===== config.mk =====
export PLATFORM = ihp-sg13g2
export DESIGN_NAME = fetch_queue
export DESIGN_NICKNAME = d
export VERILOG_FILES = /design/src/rtl/fetch_queue.sv
export SDC_FILE = /design/constraint.sdc
export NUM_CORES = 1
export LEC_CHECK = 0
export ABC_AREA = 0
export BUFFER_PORTS_ARGS = -buffer_cell sg13g2_buf_2
export CORE_MARGIN = 20
export CORE_UTILIZATION = 40
export DETAILED_ROUTE_END_ITERATION = 8
export GPL_ROUTABILITY_DRIVEN = 0
export PLACE_DENSITY = 0.61
export SYNTH_ARGS = -nofsm -noshare
export SYNTH_HDL_FRONTEND = slang
export SYNTH_SLANG_ARGS = --single-unit

===== constraint.sdc =====
create_clock -name clk -period 1.1 [get_ports clk]
set_clock_uncertainty 0.1 [all_clocks]
set_input_delay 0.22 -clock clk [delete_from_list [all_inputs] [get_ports clk]]
set_output_delay 0.22 -clock clk [all_outputs]
set_load 0.01 [all_outputs]

===== src/rtl/fetch_queue.sv =====
`default_nettype none
// ============================================================================
// Module   : fetch_queue
// Brief    : In-order fetch-to-decode FIFO with PC_write back-pressure and
//            branch flush. Optional stats counters under FETCH_QUEUE_STATS_EN.
// Revision : 1.0 - initial release
// ============================================================================
module fetch_queue #(
  parameter int          DEPTH     = 4,
  parameter logic [31:0] NOP_INSTR = 32'h0000_0013
) (
  input  logic        clk,
  input  logic        reset,
  input  logic [31:0] PC_IF,
  input  logic [31:0] INSTRUCTION_IF,
  input  logic        PCSrc,
  output logic        PC_write,
  input  logic        ID_ready,
  output logic        valid_ID,
  output logic [31:0] PC_ID,
  output logic [31:0] INSTRUCTION_ID
`ifdef FETCH_QUEUE_STATS_EN
  ,
  output logic [15:0] flush_count,
  output logic [15:0] stall_count
`endif
);

  localparam int               c_aw      = $clog2(DEPTH);
  localparam logic [c_aw:0]    c_full    = (c_aw + 1)'(DEPTH);
  localparam logic [c_aw-1:0]  c_ptr_one = (c_aw)'(1);
  localparam logic [c_aw:0]    c_cnt_one = (c_aw + 1)'(1);

  logic [31:0]     r_pc_mem    [DEPTH];
  logic [31:0]     r_instr_mem [DEPTH];
  logic [c_aw-1:0] r_rd_ptr;
  logic [c_aw-1:0] r_wr_ptr;
  logic [c_aw:0]   r_count;

  logic w_full;
  logic w_empty;
  logic w_enq;
  logic w_deq;

  assign w_full  = (r_count == c_full);
  assign w_empty = (r_count == '0);

  // A full queue never enqueues, even on a same-cycle dequeue, so PC_write
  // stays a function of registered state and PCSrc only.
  assign w_enq    = !w_full && !PCSrc;
  assign w_deq    = valid_ID && ID_ready && !PCSrc;
  assign PC_write = !w_full || PCSrc;

  always_ff @(posedge clk) begin
    if (reset || PCSrc) begin
      r_rd_ptr <= '0;
      r_wr_ptr <= '0;
      r_count  <= '0;
    end else begin
      if (w_enq) r_wr_ptr <= r_wr_ptr + c_ptr_one;
      if (w_deq) r_rd_ptr <= r_rd_ptr + c_ptr_one;
      if (w_enq && !w_deq)
        r_count <= r_count + c_cnt_one;
      else if (!w_enq && w_deq)
        r_count <= r_count - c_cnt_one;
    end
  end

  always_ff @(posedge clk) begin
    if (!reset && w_enq) begin
      r_pc_mem[r_wr_ptr]    <= PC_IF;
      r_instr_mem[r_wr_ptr] <= INSTRUCTION_IF;
    end
  end

  assign valid_ID       = !w_empty;
  assign PC_ID          = valid_ID ? r_pc_mem[r_rd_ptr]    : 32'h0;
  assign INSTRUCTION_ID = valid_ID ? r_instr_mem[r_rd_ptr] : NOP_INSTR;

`ifdef FETCH_QUEUE_STATS_EN
  logic [15:0] r_flush_count;
  logic [15:0] r_stall_count;

  always_ff @(posedge clk) begin
    if (reset) begin
      r_flush_count <= '0;
      r_stall_count <= '0;
    end else begin
      if (PCSrc && r_flush_count != 16'hFFFF)
        r_flush_count <= r_flush_count + 16'd1;
      if (w_full && !PCSrc && r_stall_count != 16'hFFFF)
        r_stall_count <= r_stall_count + 16'd1;
    end
  end

  assign flush_count = r_flush_count;
  assign stall_count = r_stall_count;
`endif

endmodule
`default_nettype wire


### Yosys cells after proc, flatten, opt, wreduce, memory -nomap -nowiden

Memory sizes are Yosys's and may differ from the RTL's. A register that Yosys moved wholly into a read port is not among the register bits.
Cells that the tools add are included.

* $add $sub $neg: 4
* multipliers: 0
* divide/modulo/power cells: 0
* magnitude comparators: 0
* equal/unequal tests: 1
* shift-type cells: 0
* mux-type cells: 10
* bitwise gates (word level): 0
* reduce and logical (&&, ||, !) cells: 16

Operators by type and width (number)
* two-way mux 32 bit: 2
* two-way mux 2 bit: 4
* logical AND 1 bit: 6
* logical NOT 1 bit: 6
* two-way mux 3 bit: 2
* adder 2 x 1 -> 2 bit, second input constant: 2
* adder 3 x 1 -> 3 bit, second input constant: 1
* equality test 3 bit, second input constant: 1
* logical NOT 3 bit: 1
* subtractor 3 x 1 -> 3 bit, second input constant: 1
* logical OR 1 bit: 2
* two-way mux 1 bit: 2
* nonzero test 2 bit: 1

* register bits after elaboration: 7
* latch bits: 0
* bits in writable memories: 256
* bits in read-only memories: 0
* bits of input ports: 68
* output and inout bits: 66
* word-level logic and storage cells: 36
* memories kept: 2

Memories
* r_instr_mem: words 4, bits a word 32, rd ports 1, clocked after Yosys merged registers in 1, write ports 1, line 35 `logic [31:0] r_instr_mem [DEPTH];`
* r_pc_mem: words 4, bits a word 32, rd ports 1, clocked after Yosys merged registers in 1, write ports 1, line 34 `logic [31:0] r_pc_mem [DEPTH];`

### Longest topological paths before layout

Gate-level depths: netlist of the first run.

* depth after elaboration: 7
* depth in mapped cells: 8
* gate-level depth less buffers: 5

### Worst setup path before layout of the first run

OpenSTA, ideal clock, no wires.

* kind: register to output
* start: reg (tool-made name)
* end: out INSTRUCTION_ID[10]
* arrival: 867 ps
* required time: 780 ps
* slack: -87 ps
* stages on the path, launching flop included: 5
* cells stage by stage: dfrbpq_1 > buf_4 > buf_2 > mux4_1 > and2_1

RTL lines
* end, declared: line 21 `output logic [31:0] INSTRUCTION_ID`

==> results by stage, run 1 <==
Setup path:
- The element type at the critical path end is an output port.
- The family with the most delay on the worst path is buffers and inverters.
- The delay of the slowest cell on the worst path is between 0.2 and 0.3 ns.
- In this run the number of cells on the critical path is 5.
- The worst endpoint data arrival time is about 1.2 ns.
- The slowest stage of the critical path belongs to the cell sg13g2_mux4_1.
- The startpoint type of the worst setup path is a flop.
- By instance count, the cell type seen most on the critical path is sg13g2_buf_16.
- By startpoint and endpoint, the worst setup path is classified as reg -> out.
- For the worst flop-to-flop path, the logic depth is 9.
- The critical path contains buffers and inverters numbering 3 combined.
- Walking the worst path, the cells encountered are buf_16, buf_16, mux4_1, and2_1, buf_2.
- The biggest fanout along the worst timing path is 7.
- At the worst endpoint, the required time is approximately 0.78 ns.

Timing:
- The max-fanout violation count is 0.
- The hold violation total from the final report is 0.
- The post-route setup TNS is -61.33 ns.
- The final worst-path cycle share is 135%.
- The relative slew slack is a little over nine tenths.
- The worst-margin pin slew is about 0.15 ns.
- Setup repair after global routing could not meet its margin everywhere.
- The number of pins exceeding their max-slew limit in the final report is 0.
- For this run, the top clock speed supported by timing is around 670 MHz.
- The count of final setup violators is between 300 and 400.
- The worst path in the final design needs a cycle of between 1 and 1.5 ns, including I/O delays and setup.
- Once routing completed, OpenROAD measured the worst setup slack at -0.385 ns.

Power and ir drop:
- Summed over all cells, the static leakage comes to between 1.5 and 2 uW.
- The post-layout total power is between 20000 and 30000 uW.
- For this design the ratio of total power to cell area is approximately 890 mW/mm^2.
- The maximum ir drop on the vdd rail is ~0.020 V.

Detailed routing:
- The violation count after the first detailed-routing iteration is between 200 and 250.
- The number of iterations in the first detailed-routing pass is 4.
- Dividing the detail-routed wire length by the instance count gives between 20 and 30 um.
- Detailed routing inserted a total of between 7000 and 8000 vias.
- For this block, the routed nets add up to 38400 um of wire.
- The residual DRC count is 0.
- The mean number of vias per cell is 5.38.
- The remaining antenna violation count is 0.

Logic synthesis:
- The post-synthesis cell area is ~0.022 sq mm.
- Yosys attributes the largest share of cell area to sg13g2_dfrbpq_1, sg13g2_mux2_1, sg13g2_mux4_1.
- The leading register cell type out of synthesis is sg13g2_dfrbpq_1.
- The number of warning messages in the yosys log is 1.
- In the post-synthesis netlist, the cell with the most instances is sg13g2_dfrbpq_1.
- The portion of synthesized area spent on multiplexers is around a third.
- The number of flip-flops and latches in the synthesized netlist is around 270.
- After synthesis, flip-flops and latches occupy between 50% and 60% of the total area.
- Averaged over all synthesized cells, the footprint is around 30 sq um.
- The top-area cell type share of the netlist area is approximately three fifths.
- Counting instances in the post-synthesis netlist gives the leading cell types as sg13g2_dfrbpq_1, sg13g2_mux2_1, sg13g2_mux4_1.
- Summing the areas of all compound-gate instances in the mapped netlist gives 0.359% of the synthesized area.
- The synthesized design spends more area on one cell type than any other, namely sg13g2_dfrbpq_1.
- By area, the combinational part of the netlist is dominated by multiplexers.
- The share of the synthesized netlist area taken by xor and xnor gates is less than 1%.
- Summing the areas of all and, or, nand and nor instances in the mapped netlist gives 3.68% of the synthesized area.
- Synthesis produced ~740 cells.
- The count of distinct cell types in the synthesized netlist is 30.

Die:
- The count of boundary I/O pins is about 130.
- The starting density of the core is roughly 41%.
- The core area is 0.0542 sq mm.
- The die covers around 0.076 sq mm.
- The vertical extent of the die is ~280 um.
- The floorplan has slightly above 60 rows.
- During tapcell insertion the tool placed 0 well taps.
- The horizontal extent of the die is between 200 and 300 um.

Global route:
- The leftover overflow at the end of global routing is 0.
- The global-route wire length before repair is 58100 um.
- The initial antenna violation count is 0.
- The total routing resource utilization after global routing is roughly 6.6%.
- The via count of the first global-routing pass is ~8000.
- The largest net degree at the start of global routing is 9.

Finish:
- Compared with the post-synthesis result, the final layout area differs by 38.3%.
- The share of post-route cells with drive strength above 1 is roughly a quarter.
- The number of diodes is 0.
- The number of nets in the finished design is 1364.

CTS:
- The clock latency of the later-clocked register in the worst-skew pair is 0.30 ns.
- In this run the deepest clock path goes through 3 buffers.
- The H-tree was split into 3 levels.
- The number of clock buffers inserted by TritonCTS is 43.
- The clock transition at the registers of the reported paths is approximately 0.030 ns.
- TritonCTS built the clock tree.
- The master cell of the clock root buffer is sg13g2_buf_8.
- Counting every sink on the clock net gives about 270.

Place:
- Port buffering added approximately 130 buffers.
- Prior to clock tree synthesis, the placed netlist has a worst setup slack of -0.246 ns.
- The HPWL after detailed placement is roughly 28000 um.

Status:
- The flow ran to the end, but the final reports show violations.
- The final reports fail on setup timing.

Flow run:
- The reported max-cap violation count is 0.

Worst hold path:
- The worst hold path passes through 2 cells.
- The path class of the tightest hold or removal check is in -> reg.
## cells by family (layout without fill, tap and decap cells)
| group | count (synthesis) | count (layout) |
|---|---|---|
| buffers and inverters | 56 | 352 |
| AO/OA/AOI/OAI | 7 | 7 |
| flip-flops | 265 | 265 |
| multiplexers | 320 | 320 |
| XOR/XNOR | 4 | 4 |
| other | 1 | 265 |
| AND/OR/NAND/NOR | 89 | 89 |
## worst reg2reg max path, delay by kind of cell (launching register included)
family        cells  stage delay (ns)
simple gates      3             0.26
mux               1             0.16
buf+inv           5             0.48
flops             1             0.19
## area by class of cell
type                       instances  area, sq um
multi-input combinational        420         8050
tie                              265         1920
timing repair buffer             298         5670
fill                            2634        23500
clock buffer                      50         2070
inverter                           3         21.8
clock inverter                     1         5.44
sequential                       265        13000
## power breakdown
group          total (uW)  internal (uW)  switching, uW
clock                8900           5990           2900
combinational        2570           1770            807
sequential          15700          15200            553
total               27200          22900           4260
## state kept, by name, summed over array words and instances, names as in the netlist, named ones only
signal and count:
r_count 3, r_pc_mem 128, r_instr_mem 128, r_rd_ptr 2, r_wr_ptr 2
## cell usage in the layout, fill, tap and decap left out, drive strengths merged
master	instances
buf	330
tiehi	265
dfrbpq	265
mux2	256
mux4	64
and2	61
dlygate4sd3	18
nor2	10
or2	4
nand2b	4
nand3	4
inv	4
a21oi	4
xnor2	2
xor2	2
o21ai	2
nor3	2
nand3b	1
nor4	1
a221oi	1
nor2b	1
nand2	1
## what timing repair did
action | CTS | global route
pin swaps | 32 | 13
hold endpoints to repair | 7 | 21
hold buffers | 6 | 12
gates resized for setup | 128 | 32
setup endpoints to repair | 314 | 323
setup buffers | 27 | 17
## path summary, 6_finish.rpt
| check | from | end | slack (ns) |
|---|---|---|---|
| min reg2reg | r_pc_mem[0][20] | r_pc_mem[0][20] | 0.21 |
| max | flop | INSTRUCTION_ID[13] | -0.39 |
| min | INSTRUCTION_IF[11] | r_instr_mem[1][11] | 0.03 |
| max reg2reg | r_count[1] | r_instr_mem[0][15] | -0.21 |
## metal layers
| metal | global-route usage [%] | part of all wire, % | wire length [um] | up-vias |
|---|---|---|---|---|
| Metal3 | 10.5 | 43 | 16700 | 26 |
| Metal4 | 0 | 0.54 | 208 | 0 |
| Metal5 | 0 | 0 | 0 | - |
| Metal1 | - | - | - | 3864 |
| Metal2 | 16.3 | 56 | 21500 | 3118 |
## per-stage QoR
step                      area [sq um]  util (%)  instances  hold WS (ns)
after floorplan                  24300         -       1006         0.199
after global placement           25900      47.8       1200         0.208
after detailed placement         25900      47.8       1200         0.209
after CTS                        30100      55.5       1283      0.000481
after global routing             30700      56.7       1302      0.000294
final                            30700      56.7       1302        0.0343
Note: power is estimated with default switching activity, not from simulation.
==> inputs of run 2 (changes only) <==
--- a/config.mk
+++ b/config.mk
@@ -8,10 +8,10 @@
 export ABC_AREA = 0
 export BUFFER_PORTS_ARGS = -buffer_cell sg13g2_buf_2
 export CORE_MARGIN = 20
-export CORE_UTILIZATION = 40
+export CORE_UTILIZATION = 31
 export DETAILED_ROUTE_END_ITERATION = 8
 export GPL_ROUTABILITY_DRIVEN = 0
-export PLACE_DENSITY = 0.61
+export PLACE_DENSITY = 0.49
 export SYNTH_ARGS = -nofsm -noshare
 export SYNTH_HDL_FRONTEND = slang
 export SYNTH_SLANG_ARGS = --single-unit
==> run 2 against run 1 <==
Sequential power about the same. First-iteration DRC count down 11%. Largest cell class unchanged. Clock power up 1%. Via count about the same. Die area up 25%. The run still ends with setup timing unresolved. Maximum frequency down 0.81%. Clock-buffer cell count unchanged. Power up 0.64%. Wire length up 4.0%. Critical path type unchanged. Core utilization down 12 points. Critical endpoint is now PC_ID[28]. Combinational power up 4%.
==> results by stage, run 2 (synthesis gave the netlist of run 1 again) <==
Timing:
- The hold violation total from the final report was 0.
- The max-fanout violation count is 0.
- The clock period minus worst slack is between 1 and 1.5 ns.
- The smallest setup slack after layout is -0.397 ns.
- For the pin with the worst max-slew slack, the measured transition is approximately 0.17 ns.
- The number of pins exceeding their max-slew limit in the final report is 0.
- Setup violations remaining at the end of the flow were counted as between 300 and 400.
- For this run, the top clock speed supported by timing is around 670 MHz.
- Setup repair after global routing could not meet its margin everywhere.
- Headroom to the max-slew limit came out at 93.2%.
- In the finished design, the share of the clock period the worst path needs comes to 136%.
- Hold timing on the final database bottoms out at a slack of ~0.039 ns.

Finish:
- The largest registers in the layout are r_instr_mem: 128 flops, r_pc_mem: 128 flops, r_count: 3 flops.
- The number of diodes is 0.
- For this run, the post-layout net count is between 1000 and 1500.
- The commonest non-fill, non-tap cell in the layout is sg13g2_tiehi.
- Compared with the post-synthesis result, the final layout area differs by 40.7%.
- The post-route netlist has 23.2% of its cells at a drive strength greater than 1.
- The top cell types in the final layout, fill and taps aside, are sg13g2_tiehi, sg13g2_dfrbpq_1, sg13g2_mux2_1.
- With fillers left out, the area of the finished cells amounts to about 0.031 sq mm.
- The count of fill cells added during filler insertion is around 4000.

Setup path:
- The slowest cell on the critical path is sg13g2_dfrbpq_2.
- The startpoint type of the worst setup path is a flop.
- By instance count, the cell type seen most on the critical path is sg13g2_buf_16.
- The critical path ends at PC_ID[28].
- The critical path contains buffers and inverters numbering 4 combined.
- The element type at the critical path end is an output port.
- The critical path crosses 6 cells after its start point.
- On the worst path, the slowest cell contributes a delay of around 0.23 ns.
- Walking the worst path, the cells encountered are buf_16, buf_16, buf_16, mux4_1, and2_1, buf_2.
- Setup slack on the worst reg-to-reg path comes out at -0.22 ns.
- The source of the worst register-to-register timing path is r_count[1].
- The biggest fanout along the worst timing path is 7.
- In this run the critical register-to-register path is captured at r_pc_mem[2][1].
- For the worst flop-to-flop path, the logic depth is 10.
- The data required time of the critical path is 0.78 ns.
- The kind of cell with the highest combined delay along the critical path is buffers and inverters.
- STA puts the critical path data arrival time at 1.18 ns.
- The critical path class is reg -> out.

Detailed routing:
- The highest metal layer with signal wires is Metal4.
- The detailed router put a total of 21600 um of wire on Metal2.
- The number of iterations in the first detailed-routing pass is 4.
- Dividing the detail-routed via count by the number of cells gives roughly 5.3.
- The remaining antenna violation count is 0.
- The average detailed-routed wire length per instance is between 20 and 30 um.
- Detailed routing placed a total of between 15000 and 20000 um of wire on Metal3.
- The residual DRC count is 0.
- Summed over all nets, wire length on Metal4 after detailed routing comes to 56 um.
- The final layout contains routed wiring with a total length of 39900 um.
- In this run, the number of DRC markers left after iteration 0 of detailed routing was 181.
- The via count is around 7000.

CTS:
- The master cell of the clock root buffer is sg13g2_buf_8.
- The clock tree synthesis step divided the H-tree into 3 levels.
- Clock latency on the worst-skew pair, taken at its later pin, is just over 0.3 ns.
- The maximum buffer depth of the clock tree is 3.
- After clock tree synthesis, the clock-pin slew on the worst setup and hold paths is approximately 0.03 ns.
- TritonCTS built the clock tree.
- The number of clock buffers inserted by TritonCTS is 43.
- The total number of clock tree sinks is about 270.

Global route:
- The initial antenna violation count is 0.
- The total routing resource utilization after global routing is roughly 5.5%.
- Summed over all layers, the global routing overflow is 0.
- The first global-routing pass estimated 59800 um of wire.
- The via count of the first global-routing pass is around 8000.
- The largest net degree at the start of global routing is 9.

Status:
- The run finished, with violations left.
- The checks that failed: setup timing.

Flow run:
- The reported max-cap violation count is 0.

Place:
- Buffers placed on the I/O ports in this run total between 100 and 150.
- The half-perimeter wire length after placement is slightly below 30000 um.
- The placed standard-cell area is 0.0261 sq mm.
- The minimum setup slack after placement is -0.256 ns.

Die:
- The floorplan step defined a die boundary enclosing about 0.095 sq mm.
- The horizontal extent of the die is between 300 and 400 um.
- For this configuration, the core starts out at a cell density of a little under a third.
- The region available for standard cell placement spans 0.0707 sq mm.
- The vertical extent of the die is between 300 and 400 um.
- The count of inserted tapcells is 0.
- The number of rows created at floorplan is 70.
- The count of boundary I/O pins is approximately 130.

Power and ir drop:
- The power per unit of standard cell area is about 880 mW/mm^2.
- Summing internal, switching and leakage power gives around 27000 uW.
- For this design the static power due to leakage is roughly 2.8 uW.
- IR analysis of the VDD net gives a maximum drop of around 0.014 V.

Worst hold path:
- The path class of the tightest hold or removal check is in -> reg.
## run 2: cell count changes in the layout (fill, tap and decap cells not counted)
cell and change:
sg13g2_and2_2 -1, sg13g2_dlygate4sd3_1 +38, sg13g2_buf_16 -1, sg13g2_buf_1 -3
sg13g2_and2_1 +1, sg13g2_dfrbpq_1 +1, sg13g2_buf_8 +4, sg13g2_buf_2 -1
sg13g2_dfrbpq_2 -1, sg13g2_buf_4 -7
## run 2: final cells by class
class	instances	area, sq um	share of cell area (%)
inverters	3	21.8	0.0696
clock buffers	50	2070	6.63
multi-input cells	420	8050	25.7
clock inverters	1	5.44	0.0174
flip-flops and latches	265	13000	41.5
repair buffers	328	6210	19.9
tie cells	265	1920	6.15
## run 2: timing repair
action / CTS / global route
hold buffers: 48 / 8
setup endpoints to repair: 319 / 325
pin swaps: 8 / 27
hold endpoints to repair: 125 / 10
resized for setup: 128 / 23
setup buffers: 16 / 10
## run 2: layer usage
| metal | vias up | track usage [%] |
|---|---|---|
| Metal1 | 3941 | - |
| Metal2 | 3056 | 13.1 |
| Metal3 | 16 | 9.41 |
| Metal4 | 0 | 0 |
| Metal5 | - | 0 |
## run 2: worst min-delay path by stage
stage | start | end | slack (ns) | depth (start not counted)
6_report | INSTRUCTION_IF[30] | r_instr_mem[3][30] | 0.04 | 2
5_1_grt | INSTRUCTION_IF[27] | r_instr_mem[3][27] | 0.0004 | 2
4_1_cts | INSTRUCTION_IF[8] | r_instr_mem[3][8] | 0.0005 | 2
3_5_place_dp | r_instr_mem[0][30] | r_instr_mem[0][30] | 0.21 | 1
3_3_place_gp | r_instr_mem[0][30] | r_instr_mem[0][30] | 0.21 | 1
2_1_floorplan | r_instr_mem[0][10] | r_instr_mem[0][10] | 0.20 | 1
## run 2: worst register-to-register path, delay by kind of cell, from the launching register on
family	cells	stage delay, ns
compound gates	1	0.09
buf+inv	6	0.53
flops	1	0.19
mux	1	0.17
simple gates	2	0.14
## run 2: stage by stage
stage | utilization [%] | setup TNS, ns | std cells
2_1_floorplan | - | -8.60 | 1006
3_3_place_gp | 36.9 | -55.92 | 1200
3_5_place_dp | 36.9 | -57.93 | 1200
4_1_cts | 43.5 | -60.50 | 1315
5_1_grt | 44.2 | -104.07 | 1332
6_report | 44.2 | -73.89 | 1332
## run 2: report_power, final
| group | switching [uW] | total (uW) | internal, uW |
|---|---|---|---|
| clock network | 3000 | 8990 | 5990 |
| logic | 811 | 2660 | 1850 |
| registers | 547 | 15700 | 15200 |
| total | 4350 | 27400 | 23000 |
